===== src/rtl/mmio_axi_master.sv =====
// Blocking, single-outstanding LSU-to-MMIO initiator driving the AR/R/AW/W/B channels.
// Define MMIO_AXI_MASTER_TIMEOUT_EN to build the per-transaction watchdog (TIMEOUT_CYCLES).
module mmio_axi_master #(
  parameter int TIMEOUT_CYCLES = 256
) (
  input  logic        clk,
  input  logic        reset,
  input  logic        req_valid,
  output logic        req_ready,
  input  logic        req_wen,
  input  logic [31:0] req_addr,
  input  logic [31:0] req_wdata,
  input  logic [1:0]  req_size,
  input  logic        req_unsigned,
  output logic        rsp_valid,
  output logic [31:0] rsp_rdata,
  output logic        rsp_err,
  output logic [31:0] arAddr,
  output logic [31:0] arWidth,
  output logic        arValid,
  input  logic        arReady,
  input  logic [31:0] rData,
  input  logic        rValid,
  output logic        rReady,
  output logic [31:0] awAddr,
  output logic [1:0]  awPort,
  output logic        awValid,
  input  logic        awReady,
  output logic [31:0] wData,
  output logic [3:0]  wStrb,
  output logic        wValid,
  input  logic        wReady,
  input  logic [1:0]  bResp,
  input  logic        bValid,
  output logic        bReady
);

  typedef enum logic [2:0] {IDLE, RD_ADDR, RD_DATA, WR_REQ, WR_RESP, RESP} state_t;

  state_t      state, state_next;
  logic [31:0] addr_q, wdata_q, rd_ext;
  logic [1:0]  size_q;
  logic [2:0]  width_q, width_d;
  logic        uns_q, aw_done, w_done;
  logic        accept, aw_fire, w_fire, wr_done, timeout;

  assign req_ready = (state == IDLE) && !reset;
  assign accept    = req_valid && req_ready;

  // Valids/readies decode from registered state only, so none depends on its partner.
  assign arValid   = (state == RD_ADDR);
  assign rReady    = (state == RD_DATA);
  assign awValid   = (state == WR_REQ) && !aw_done;
  assign wValid    = (state == WR_REQ) && !w_done;
  assign bReady    = (state == WR_RESP);
  assign rsp_valid = (state == RESP);

  assign arAddr  = addr_q;
  assign awAddr  = addr_q;
  assign awPort  = 2'b00;
  assign arWidth = {29'd0, width_q};
  assign wData   = wdata_q;

  assign aw_fire = awValid && awReady;
  assign w_fire  = wValid && wReady;
  assign wr_done = (aw_done || aw_fire) && (w_done || w_fire);

  always_comb begin
    width_d = 3'd4;
    case (req_size)
      2'b00:   width_d = 3'd1;
      2'b01:   width_d = 3'd2;
      default: width_d = 3'd4;
    endcase
  end

  // Strobes stay LSB-aligned; the slave interprets awAddr itself.
  always_comb begin
    wStrb = 4'b1111;
    case (size_q)
      2'b00:   wStrb = 4'b0001;
      2'b01:   wStrb = 4'b0011;
      default: wStrb = 4'b1111;
    endcase
  end

  always_comb begin
    rd_ext = rData;
    case (size_q)
      2'b00:   rd_ext = uns_q ? {24'd0, rData[7:0]}  : {{24{rData[7]}}, rData[7:0]};
      2'b01:   rd_ext = uns_q ? {16'd0, rData[15:0]} : {{16{rData[15]}}, rData[15:0]};
      default: rd_ext = rData;
    endcase
  end

`ifdef MMIO_AXI_MASTER_TIMEOUT_EN
  localparam int CNT_W = $clog2(TIMEOUT_CYCLES + 1);
  logic [CNT_W-1:0] to_cnt;
  logic             busy;

  assign busy    = state inside {RD_ADDR, RD_DATA, WR_REQ, WR_RESP};
  assign timeout = busy && (to_cnt == CNT_W'(TIMEOUT_CYCLES - 1));

  always_ff @(posedge clk) begin
    if (reset)       to_cnt <= '0;
    else if (accept) to_cnt <= '0;
    else if (busy)   to_cnt <= to_cnt + 1'b1;
  end
`else
  logic unused_timeout_cfg;
  assign unused_timeout_cfg = (TIMEOUT_CYCLES != 0);
  assign timeout = 1'b0;
`endif

  always_ff @(posedge clk) begin
    if (reset) state <= IDLE;
    else       state <= state_next;
  end

  always_comb begin
    state_next = state;
    case (state)
      IDLE: if (accept) begin
        if (req_size == 2'b11) state_next = RESP;
        else if (req_wen)      state_next = WR_REQ;
        else                   state_next = RD_ADDR;
      end
      RD_ADDR: if (arReady) state_next = RD_DATA;
      RD_DATA: if (rValid)  state_next = RESP;
      WR_REQ:  if (wr_done) state_next = WR_RESP;
      WR_RESP: if (bValid)  state_next = RESP;
      RESP:    state_next = IDLE;
      default: state_next = IDLE;
    endcase
    if (timeout) state_next = RESP;
  end

  always_ff @(posedge clk) begin
    if (reset) begin
      addr_q    <= '0;
      wdata_q   <= '0;
      size_q    <= '0;
      width_q   <= '0;
      uns_q     <= 1'b0;
      aw_done   <= 1'b0;
      w_done    <= 1'b0;
      rsp_rdata <= '0;
      rsp_err   <= 1'b0;
    end else begin
      if (accept) begin
        addr_q    <= req_addr;
        wdata_q   <= req_wdata;
        size_q    <= req_size;
        width_q   <= width_d;
        uns_q     <= req_unsigned;
        aw_done   <= 1'b0;
        w_done    <= 1'b0;
        rsp_rdata <= '0;
        rsp_err   <= (req_size == 2'b11);
      end
      if (aw_fire) aw_done <= 1'b1;
      if (w_fire)  w_done  <= 1'b1;
      if (state == RD_DATA && rValid) rsp_rdata <= rd_ext;
      if (state == WR_RESP && bValid) rsp_err   <= (bResp != 2'b00);
      // Watchdog expiry overrides anything captured in the same cycle.
      if (timeout) begin
        rsp_rdata <= '0;
        rsp_err   <= 1'b1;
      end
    end
  end

endmodule


===== config.mk =====
export PLATFORM = ihp-sg13g2
export DESIGN_NAME = mmio_axi_master
export DESIGN_NICKNAME = d
export VERILOG_FILES = /design/src/rtl/mmio_axi_master.sv
export SDC_FILE = /design/constraint.sdc
export NUM_CORES = 1
export LEC_CHECK = 0
export BUFFER_PORTS_ARGS = -buffer_cell sg13g2_buf_2
export CORE_MARGIN = 20
export CORE_UTILIZATION = 43
export DETAILED_ROUTE_END_ITERATION = 10
export GPL_ROUTABILITY_DRIVEN = 1
export GPL_TIMING_DRIVEN = 1
export PLACE_DENSITY = 0.76
export SYNTH_ARGS = -nofsm -noshare
export SYNTH_HDL_FRONTEND = slang
export SYNTH_SLANG_ARGS = --single-unit

===== constraint.sdc =====
create_clock -name clk -period 1.1 [get_ports clk]
set_input_delay 0.11 -clock clk [delete_from_list [all_inputs] [get_ports clk]]
set_output_delay 0.11 -clock clk [all_outputs]
set_load 0.05 [all_outputs]

==> results.txt, run 1 <==
----------------------------------------------------
[Status]
  Result of the run ... finished with violations
  Violations in the final reports ... fanout limit, setup timing

[Final layout]
  Synthesis-to-finish area growth ... 61.2%
  Area taken by multi-input logic gates ... approximately 0.0032 mm2
  Area used by sequential logic in the layout ... roughly 0.0052 mm2
  # nets final ... around 1.1k
  Antenna diodes ... 0
  Fraction of layout instances using a drive strength above 1 ... 0.333
  Non-filler instance count after layout ... approximately 1.0k
  Post-layout utilization of the core ... 0.711
  Filler instances ... between 800 and 900

[Timing]
  Final max-slew violation count ... 0
  Smallest setup slack after layout ... -0.0288 ns
  Unrepaired setup endpoints after global routing ... yes
  Setup Viol. Count Final ... 14
  Max Clk Rate ... just under 900 MHz
  Fin crit share ... 1.03
  Transition time at the pin with the least slew margin ... between 0.2 and 0.3 ns
  Number of max-fanout violations in the final report ... 1
  Relative slew margins ... 0.885
  Shortest clock period the worst path allows after layout ... between 1 and 1.5 ns
  Maximum clock skew at final layout ... between 0.006 and 0.007 ns
  Number of failing hold endpoints at the final stage ... 0

[Global routing]
  Global-route wire length before repair ... roughly 40,000 um
  Via count of the first global-routing pass ... about 5.4k
  GRT Total Usage ... 0.103
  Pin count of the biggest net entering global routing ... 17
  Initial antenna violation count ... 0
  Overall overflow remaining after global route ... 0

[Floorplan]
  Area of the core ... roughly 0.021 mm2
  Effective utilization at floorplan ... 0.441
  Total I/O pin count ... about 280
  Height of the die ... approximately 190 um
  Num tapcells ... 0
  Die Width ... around 190 um
  Die Area ... around 0.035 mm2
  Row Count ... 38

[Hold path]
  End point of the worst hold path ... rsp_rdata[1]$_SDFFE_PP0P_
  Worst min-delay path class ... input pin to flip-flop
  Start point of the worst min-delay path ... rData[1]
  Worst Hold Depth ... 3

[Place]
  Cells after DPL ... slightly above 900
  Input/output buffers ... ~250
  Placer's final routability congestion estimate ... between 0.6 and 0.7
  Detailed-placement wirelength estimate ... about 20,000 um
  Pre-CTS setup slack ... -0.0166 ns

[Logic synthesis]
  Warning count from the yosys run ... 1
  Post-synthesis sequential element count ... between 100 and 150
  Number of unique standard cell types used by synthesis ... 28
  Number of cells produced by synthesis ... 571
  Primary flip-flop cell chosen by synthesis mapping ... dfrbpq_1
  Mean cell area of the mapped netlist ... 16.3 um2
  Cell Area, Synth ... slightly above 0.009 mm2
  Sequential-to-total area share from yosys stat ... 0.563

[Setup path]
  Number of cells on the worst reg-to-reg path ... 8
  Worst r2r src ... state[2]$_SDFFE_PP0P_
  Kind of end point of the critical path ... flip-flop
  Worst endpoint required time ... about 1.3 ns
  Maximum fanout encountered on the critical timing path ... 7
  Critical Path Source Type ... flip-flop
  Arrival @ worst endpoint ... 1.30 ns
  R2R Setup Slk ... -0.03 ns
  Critical Path, Cell by Cell ... buf_1 -> nor4_2 -> and2_2 -> nor2_2 -> buf_1 -> buf_4 -> a22oi_1 -> nor2_1
  Crit path top cell by count ... buf_1
  Slowest-stage cell, CP ... dfrbpq_2
  Slowest cell delay on critical path ... around 0.2 ns
  Setup CP Type ... flip-flop to flip-flop
  Endpoint of the worst-slack reg-to-reg timing path ... rsp_rdata[30]$_SDFFE_PP0P_

[Pwr]
  Total power draw ... between 0.015 and 0.02 W
  Int Power ... ~0.011 W
  Clock network power share ... 0.217
  VDD IR max ... slightly above 0.03 V
  Net switching power ... 0.00485 W
  Leakage component of the power ... between 500 and 600 nW
  Power per cell area ... 1030 mW/mm2
  Proportion of power drawn by combinational gates ... 0.356
  Part of the total power dissipated in sequential elements ... 0.428
  Fraction of power spent switching nets ... 0.315

[Clocking]
  Clock H-tree levels ... 4
  Clock sink count ... 107
  Root buffer cell ... buf_8
  Clock slew seen by the registers of the worst setup and hold paths ... approximately 0.03 ns
  Number of buffers added by the clock tree synthesis step ... 17
  Maximum buffer depth of the clock tree ... 2
  Clock latency on the worst-skew pair ... 0.30 ns
  CTS tree ... done

[Detailed routing]
  Final antenna-violating net count ... 0
  Routed via count divided by cell count ... slightly above 5
  Total wire length ... ~29,000 um
  Total via count in the routed design ... between 5k and 6k
  Post-detailed-route wirelength per cell ... around 28 um
  Iter 0 DRT Violations ... around 350
  DRT Pass-1 Iters ... 4
  DRC Markers ... 0

[Flow run]
  Number of maximum-capacitance violations ... 0

----------------------------------------------------
==> layer usage <==
layer	wire length (um)	global-route usage	vias to the layer above	share of wire
Metal1	-	-	2703	-
Metal2	15300	0.260	2434	0.53
Metal3	12200	0.160	164	0.43
Metal4	1100	0.00415	4	0.038
Metal5	78	0	-	0.0027
==> area by class of cell <==
cell class / instances / area share
repair buffers: 408 / 0.313
clock inverters: 5 / 0.00181
clock buffers: 17 / 0.0499
inverters: 5 / 0.00266
tie cells: 139 / 0.0672
flip-flops and latches: 107 / 0.350
multi-input cells: 350 / 0.216
==> cell usage after synthesis (3+ instances only) <==
cell / count / share of area
nand2_1: 77 / 0.060
a21o_1: 25 / 0.034
o21ai_1: 67 / 0.065
nor2_1: 43 / 0.034
dfrbpq_1: 107 / 0.56
a21oi_1: 10 / 0.0097
nor3_1: 6 / 0.0058
a22oi_1: 34 / 0.040
buf_1: 85 / 0.066
a221oi_1: 3 / 0.0047
buf_4: 5 / 0.0078
nor2b_1: 3 / 0.0029
buf_2: 16 / 0.016
nand2b_1: 68 / 0.066
or2_1: 5 / 0.0049
inv_1: 5 / 0.0029
==> power groups by stage <==
stage	clock, W	combinational, W	sequential (W)
final	0.00334	0.00547	0.00658
after global routing	0.00353	0.00575	0.00663
after CTS	0.00338	0.00484	0.00656
after detailed placement	0	0.00451	0.00661
after global placement	0	0.00447	0.00659
after floorplan	0	0.00224	0.00755
==> sequential cells by signal, summed over array words and instances (netlist names) <==
register,cells
width_q,2
rsp_err,1
arAddr,32
uns_q,1
aw_done,1
wData,32
rsp_rdata,32
size_q,2
state,3
w_done,1
==> cell families after synthesis <==
family | Yosys count | share of synthesized area
AND/OR/NAND/NOR | 209 | 0.184
multiplexers | 1 | 0.00195
other | 2 | 0.00156
AO/OA/AOI/OAI | 140 | 0.155
flip-flops | 107 | 0.563
buffers and inverters | 112 | 0.0951
==> cells in the final DEF, fill, tap and decap left out, drive strengths merged <==
cell         instances
inv                 10
nor4                 2
dfrbpq             107
buf                358
tiehi              108
nor2b                3
dlygate4sd3         67
a22oi               34
nand3b               1
nor2                44
a21o                25
mux2                 1
nand2               77
a21oi               11
o21ai               67
nand2b              68
nor3                 7
tielo               31
and2                 1
a221oi               3
or3                  1
or2                  5
==> worst max path at each step <==
stage	depth (start not counted)	startpoint	end
6_report	8	state[2]$_SDFFE_PP0P_	rsp_rdata[30]$_SDFFE_PP0P_
5_1_grt	8	state[0]$_SDFFE_PP0P_	state[1]$_SDFFE_PP0P_
4_1_cts	5	state[2]$_SDFFE_PP0P_	awValid
3_5_place_dp	6	state[0]$_SDFFE_PP0P_	rsp_rdata[11]$_SDFFE_PP0P_
3_3_place_gp	6	state[0]$_SDFFE_PP0P_	rsp_rdata[8]$_SDFFE_PP0P_
2_1_floorplan	6	state[2]$_SDFFE_PP0P_	rsp_err$_SDFFE_PP0P_
==> worst max-delay path, delay by kind of cell (launching register included) <==
family	cells	cell delay, ns
DFF	1	0.20
and+or+nand+nor	4	0.40
buffers and inverters	3	0.32
AOI/OAI and AO/OA	1	0.07
==> metrics by stage <==
stage / instance area [um2] / hold WS, ns / setup TNS [ns]
5_1_grt: 15000 / 0.00566 / -2.04
3_5_place_dp: 12500 / 0.272 / -0.0513
6_report: 15000 / 0.0217 / -0.190
3_3_place_gp: 12500 / 0.271 / 0
4_1_cts: 14500 / 0.00273 / -0.0395
2_1_floorplan: 10400 / 0.206 / -19.67
==> what timing repair did <==
action	CTS	global route
setup buffers	6	9
endpoints found under the hold margin	67	0
hold buffers	67	0
endpoints found under the setup margin	26	91
pin swaps	4	17
resized for setup	27	64
(Power assumes the default switching activity.)
==> inputs of run 2 (changes only) <==
--- a/config.mk
+++ b/config.mk
@@ -6,7 +6,6 @@
 export NUM_CORES = 1
 export LEC_CHECK = 0
 export BUFFER_PORTS_ARGS = -buffer_cell sg13g2_buf_2
-export CORE_MARGIN = 20
 export CORE_UTILIZATION = 43
 export DETAILED_ROUTE_END_ITERATION = 10
 export GPL_ROUTABILITY_DRIVEN = 1
==> run 2 against run 1 <==
Compared with the run above: the run still ends with fanout limit, setup timing unresolved; non-clock buffer count decreased by 2; maximum frequency about the same; global-route usage increased by 0.16 points; hold slack got worse by 0.0055 ns; sequential power about the same; sequential share of layout area increased by 0.14 points; combinational power decreased by 3%; register-to-register slack improved by 0.03 ns; final cell count decreased by 0.19%; die area decreased by 5.3%; via count decreased by 1.6%; total power decreased by 1.3%; critical endpoint is now wValid; largest power group unchanged.
==> results.txt, run 2 (synthesis results as in run 1) <==
----------------------------------------------------
[Timing]
  Fin crit share ... 1.03 (about the same)
  Transition time at the pin with the least slew margin ... 0.260 ns (-0.0270 ns)
  Number of max-fanout violations in the final report ... 1 (unchanged)
  Smallest setup slack after layout ... -0.0294 ns (-0.000616 ns)
  Relative slew margins ... 0.896 (+0.0108)
  Shortest clock period the worst path allows after layout ... 1.13 ns (+0.000617 ns)
  Number of failing hold endpoints at the final stage ... 0 (unchanged)
  Worst slack on hold paths ... 0.0162 ns (-0.00549 ns)
  Final max-slew violation count ... 0 (unchanged)
  Post-Route Setup TNS ... -0.0507 ns (+0.140 ns)
  Max Clk Rate ... 885 MHz (about the same)
  Unrepaired setup endpoints after global routing ... yes
  Maximum clock skew at final layout ... 0.00514 ns (-0.00178 ns)
  Setup Viol. Count Final ... 3 (-11)

[Clocking]
  Clock sink count ... 107 (unchanged)
  Root buffer cell ... buf_8
  Clock slew seen by the registers of the worst setup and hold paths ... 0.03 ns (about the same)
  CTS tree ... done
  Clock latency on the worst-skew pair ... 0.30 ns (about the same)
  Number of buffers added by the clock tree synthesis step ... 17 (unchanged)
  Clock H-tree levels ... 4 (unchanged)
  Maximum buffer depth of the clock tree ... 2 (unchanged)

[Final layout]
  # nets final ... 1,136 (-0.18%)
  Antenna diodes ... 0 (unchanged)
  Commonest cells after routing, fill and taps aside ... buf_2, tiehi, dfrbpq_1, nand2_1, dlygate4sd3_1
  Most frequent standard cell in the layout excluding fill and tap cells ... buf_2
  Synthesis-to-finish area growth ... 60.5%
  Final instance area ... 0.0149 mm2 (-0.41%)
  Fraction of layout instances using a drive strength above 1 ... 0.322 (-0.0110)

[Detailed routing]
  Total wire length ... 26,800 um (-6.7%)
  DRC Markers ... 0 (unchanged)
  Total via count in the routed design ... 5,222 (-1.6%)
  Routed via count divided by cell count ... 5.07 (-1.4%)
  Final antenna-violating net count ... 0 (unchanged)
  Post-detailed-route wirelength per cell ... 26.0 um (-6.5%)
  DRT Pass-1 Iters ... 5 (+1)
  Iter 0 DRT Violations ... 350 (+1.2%)

[Place]
  Detailed-placement wirelength estimate ... 18,900 um (-5.8%)
  Pre-CTS setup slack ... -0.0429 ns (-0.0263 ns)
  Post-DP Area ... 0.0126 mm2 (+0.67%)
  Placer's final routability congestion estimate ... 0.601 (-3.0%)
  Input/output buffers ... 251 (unchanged)

[Global routing]
  GRT Total Usage ... 0.105 (+0.00157)
  Pin count of the biggest net entering global routing ... 17 (unchanged)
  Global-route wire length before repair ... 39,400 um (-0.94%)
  Overall overflow remaining after global route ... 0 (unchanged)
  Initial antenna violation count ... 0 (unchanged)
  Via count of the first global-routing pass ... 5,377 (+0.49%)

[Pwr]
  Leakage component of the power ... 536 nW (+1.6%)
  Power per cell area ... 1020 mW/mm2 (-0.86%)
  VDD IR max ... 0.0291 V (-4.9%)

[Floorplan]
  Die Area ... 0.0332 mm2 (-5.3%)
  Total I/O pin count ... 284 (unchanged)
  Effective utilization at floorplan ... 0.441 (unchanged)
  Die Width ... 182 um (-2.7%)
  Row Count ... 38 (unchanged)
  Num tapcells ... 0 (unchanged)
  Height of the die ... 182 um (-2.7%)
  Area of the core ... 0.0211 mm2 (unchanged)

[Setup path]
  Kind of end point of the critical path ... output pin
  Family with the most delay on the worst path ... simple AND/OR/NAND/NOR gates
  Arrival @ worst endpoint ... 1.02 ns (-0.28 ns)
  Worst endpoint required time ... 0.99 ns (-0.28 ns)
  Number of cells on the worst reg-to-reg path ... 7 (-1)
  Setup CP Type ... flip-flop to output pin
  Critical Path, Cell by Cell ... nand2b_1 -> buf_2 -> or2_1 -> nor2_2 -> buf_8
  Slowest cell delay on critical path ... 0.20 ns (about the same)
  Buffers and inverters on the worst path ... 2 (-1)
  Count of cell instances traversed by the critical path ... 5 (-3)
  Maximum fanout encountered on the critical timing path ... 5 (-2)
  Slowest-stage cell, CP ... dfrbpq_2
  Critical Path Source Type ... flip-flop

[Status]
  Result of the run ... finished with violations
  Violations in the final reports ... fanout limit, setup timing

[Flow run]
  Number of maximum-capacitance violations ... 0 (unchanged)

[Hold path]
  Worst min-delay path class ... input pin to flip-flop
  Worst Hold Depth ... 3 (unchanged)

----------------------------------------------------
## run 2: final cells by class
class	count	area, um2
Multi-Input combinational cell	350	3240
Fill cell	876	6150
Timing Repair Buffer	406	4640
Clock buffer	17	749
Clock inverter	5	27.2
Sequential cell	107	5250
Tie cell	139	1010
Inverter	5	27.2
## run 2: what timing repair did
| item | 4_1_cts | 5_1_grt |
|---|---|---|
| gates resized for setup | 19 | 41 |
| pin swaps | 3 | 33 |
| endpoints found under the hold margin | 69 | 0 |
| setup endpoints to repair | 29 | 67 |
| setup buffers | 5 | 8 |
| cloned | 0 | 0 |
| hold buffers | 69 | 0 |
## run 2: routing by layer
metal,GRT usage,routed length [um],up-vias
Metal1,-,-,2693
Metal2,0.275,14500,2371
Metal5,0,15,-
Metal3,0.155,11100,154
Metal4,0.00257,1140,4
## run 2: worst paths after layout
path	startpoint	to	slack, ns
hold reg to reg	width_q[0]$_SDFFE_PP0P_	width_q[0]$_SDFFE_PP0P_	0.29
setup reg to reg	state[0]$_SDFFE_PP0P_	rsp_rdata[10]$_SDFFE_PP0P_	0
setup / recovery	state[2]$_SDFFE_PP0P_	wValid	-0.03
hold / removal	rData[4]	rsp_rdata[4]$_SDFFE_PP0P_	0.02
## run 2: where the power goes
| part | total [W] | switching (W) | internal [W] |
|---|---|---|---|
| logic | 0.00529 | 0.00327 | 0.00202 |
| clock network | 0.00330 | 0.00111 | 0.00219 |
| registers | 0.00660 | 0.000343 | 0.00626 |
## run 2: worst min-delay path, delay by kind of cell
kind	cells	cell delay (ns)
compound gates	1	0.07
buf+inv	1	0.06
simple gates	1	0.04
## run 2: per-stage QoR
step | std cells | total power [W] | utilization
after CTS | 1022 | 0.0148 | 0.692
after global routing | 1029 | 0.0157 | 0.708
after floorplan | 708 | 0.00979 | -
after detailed placement | 927 | 0.0112 | 0.596
after global placement | 927 | 0.0111 | 0.596
final | 1029 | 0.0152 | 0.708
==> inputs of run 3 (changes only) <==
==> constraint.sdc (replaced) <==
create_clock -name clk -period 1.1 [get_ports clk]
set_input_delay 0.33 -clock clk [delete_from_list [all_inputs] [get_ports clk]]
set_output_delay 0.33 -clock clk [all_outputs]
set_load 0.05 [all_outputs]
==> run 3 against run 2 <==
Compared with the run above: the flow still finishes with violations (fanout limit, setup timing); wire length shrank 3.8%; combinational power grew 22%; hold slack gained 0.18 ns; critical path type is now flip-flop to flip-flop; critical endpoint is now rsp_rdata[30]$_SDFFE_PP0P_; largest cell class unchanged.
==> results.txt, run 3 (synthesis results as in run 1) <==
----------------------------------------------------
[Timing]
  Final max-slew violation count ... 0 (unchanged)
  Shortest clock period the worst path allows after layout ... 1.34 ns (+0.210 ns)
  Fin crit share ... 1.22 (+0.191)
  Post-Route Setup TNS ... -17.19 ns (-17.14 ns)
  Setup Viol. Count Final ... 114 (+111)
  Relative slew margins ... 0.906 (+0.0103)
  Unrepaired setup endpoints after global routing ... yes
  Number of failing hold endpoints at the final stage ... 0 (unchanged)
  Smallest setup slack after layout ... -0.240 ns (-0.210 ns)
  Maximum clock skew at final layout ... 0.00249 ns (-0.00265 ns)
  Number of max-fanout violations in the final report ... 1 (unchanged)
  Max Clk Rate ... 746 MHz (-16%)
  Transition time at the pin with the least slew margin ... 0.235 ns (-0.0258 ns)

[Final layout]
  Non-filler instance count after layout ... 994 (-3.4%)
  Most frequent standard cell in the layout excluding fill and tap cells ... buf_2
  # nets final ... 1,101 (-3.1%)
  Fraction of layout instances using a drive strength above 1 ... 0.426 (+0.104)
  Synthesis-to-finish area growth ... 65.3%
  Commonest cells after routing, fill and taps aside ... buf_2, tiehi, dfrbpq_1, nand2b_1, o21ai_1
  Antenna diodes ... 0 (unchanged)

[Global routing]
  Initial antenna violation count ... 0 (unchanged)
  Overall overflow remaining after global route ... 0 (unchanged)
  GRT Total Usage ... 0.0970 (-0.00782)
  Via count of the first global-routing pass ... 5,053 (-6.0%)
  Global-route wire length before repair ... 36,400 um (-7.6%)
  Pin count of the biggest net entering global routing ... 17 (unchanged)

[Detailed routing]
  Metal4 wire length ... 694 um (-39%)
  Final antenna-violating net count ... 0 (unchanged)
  Routed via count divided by cell count ... 4.91 (-3.2%)
  DRC Markers ... 0 (unchanged)
  Iter 0 DRT Violations ... 248 (-29%)
  DRT Pass-1 Iters ... 6 (+1)
  Total via count in the routed design ... 4,881 (-6.5%)
  Total wire length ... 25,800 um (-3.8%)
  Routed length on Metal3 ... 11,100 um (-0.49%)
  Routed length on Metal2 ... 14,000 um (-3.4%)
  Post-detailed-route wirelength per cell ... 25.9 um (-0.39%)

[Clocking]
  Clock latency on the worst-skew pair ... 0.29 ns (about the same)
  Clock sink count ... 107 (unchanged)
  Number of buffers added by the clock tree synthesis step ... 17 (unchanged)
  CTS tree ... done
  Maximum buffer depth of the clock tree ... 2 (unchanged)
  Number of hold buffers added after cts ... 0 (-100%)
  Clock slew seen by the registers of the worst setup and hold paths ... 0.03 ns (about the same)
  Root buffer cell ... buf_8
  Clock H-tree levels ... 4 (unchanged)

[Place]
  Cells after DPL ... 943 (+1.7%)
  Placer's final routability congestion estimate ... 0.597 (-0.65%)
  Detailed-placement wirelength estimate ... 18,800 um (-0.45%)
  Input/output buffers ... 251 (unchanged)

[Floorplan]
  Effective utilization at floorplan ... 0.441 (unchanged)
  Row Count ... 38 (unchanged)
  Height of the die ... 182 um (unchanged)
  Die Width ... 182 um (unchanged)
  Area of the core ... 0.0211 mm2 (unchanged)
  Total I/O pin count ... 284 (unchanged)
  Num tapcells ... 0 (unchanged)
  Die Area ... 0.0332 mm2 (unchanged)

[Hold path]
  End point of the worst hold path ... arAddr[14]$_SDFFE_PP0P_
  Worst Hold Depth ... 3 (unchanged)
  Worst min-delay path class ... input pin to flip-flop
  Start point of the worst min-delay path ... req_addr[14]

[Setup path]
  Crit path top cell by count ... buf_2
  Endpoint of the worst-slack reg-to-reg timing path ... rsp_rdata[30]$_SDFFE_PP0P_
  Arrival @ worst endpoint ... 1.52 ns (+0.50 ns)
  R2R Setup Slk ... -0.24 ns (-0.24 ns)
  Slowest cell delay on critical path ... 0.21 ns (about the same)
  Number of cells on the worst reg-to-reg path ... 9 (+2)
  Slowest-stage cell, CP ... dfrbpq_2
  Critical Path Source Type ... flip-flop
  Kind of end point of the critical path ... flip-flop
  Maximum fanout encountered on the critical timing path ... 7 (+2)
  Setup CP Type ... flip-flop to flip-flop
  Worst r2r src ... state[2]$_SDFFE_PP0P_
  Worst endpoint required time ... 1.28 ns (+0.29 ns)
  Critical Path, Cell by Cell ... buf_2 -> nor4_2 -> buf_1 -> and2_2 -> buf_2 -> nor2_2 -> buf_2 -> a22oi_1 -> nor2_2

[Status]
  Result of the run ... finished with violations
  Violations in the final reports ... fanout limit, setup timing

[Pwr]
  VDD IR max ... 0.0120 V (-59%)
  Leakage component of the power ... 516 nW (-3.7%)
  Power per cell area ... 1060 mW/mm2 (+4.4%)

[Flow run]
  Number of maximum-capacitance violations ... 0 (unchanged)

----------------------------------------------------
run 3: per-stage QoR:
stage | instance area [um2] | util | power, W | hold slack, ns | setup slack, ns
finish | 15400 | 0.730 | 0.0163 | 0.192 | -0.240
global route | 15400 | 0.730 | 0.0169 | 0.171 | -0.301
CTS | 14900 | 0.705 | 0.0158 | 0.177 | -0.191
detailed placement | 12700 | 0.601 | 0.0112 | 0.291 | -0.180
global placement | 12700 | 0.601 | 0.0112 | 0.289 | -0.103
floorplan | 10700 | - | 0.00998 | 0.276 | -0.316
run 3: final cells by class:
class                           instances  area, um2
Clock buffer                           17        749
Clock inverter                          5       27.2
Fill cell                             904       5700
Inverter                                5       52.6
Multi-Input combinational cell        350       3470
Sequential cell                       107       5250
Tie cell                              139       1010
Timing Repair Buffer                  371       4840
run 3: power by group:
part | switching (W) | internal (W)
clock network | 0.00110 | 0.00219
registers | 0.000322 | 0.00626
logic | 0.00358 | 0.00290
total | 0.00500 | 0.0113
run 3: timing repair:
item | CTS | global route
endpoints found under the setup margin | 82 | 115
setup buffers | 23 | 11
gates resized for setup | 144 | 53
pin swaps | 86 | 21
run 3: metal layers:
| metal | vias up | track usage | share of wire |
|---|---|---|---|
| Metal1 | 2622 | - | - |
| Metal2 | 2164 | 0.243 | 0.54 |
| Metal3 | 95 | 0.154 | 0.43 |
| Metal4 | 0 | 0.000810 | 0.027 |
| Metal5 | - | 0 | 0 |
run 3: worst max-delay path by stage:
stage,start,endpoint,slack [ns]
after CTS,state[2]$_SDFFE_PP0P_,wValid,-0.19
final,state[2]$_SDFFE_PP0P_,rsp_rdata[30]$_SDFFE_PP0P_,-0.24
after detailed placement,reset,rsp_rdata[18]$_SDFFE_PP0P_,-0.18
after global routing,state[2]$_SDFFE_PP0P_,rsp_rdata[30]$_SDFFE_PP0P_,-0.30
after global placement,reset,rsp_rdata[14]$_SDFFE_PP0P_,-0.10
after floorplan,reset,rsp_rdata[12]$_SDFFE_PP0P_,-0.32
run 3: worst max-delay path, delay by kind of cell (launching register included):
family	cells	cell delay, ns
AO/OA/AOI/OAI	1	0.14
AND/OR/NAND/NOR	4	0.44
buffers and inverters	4	0.42
flip-flops	1	0.21
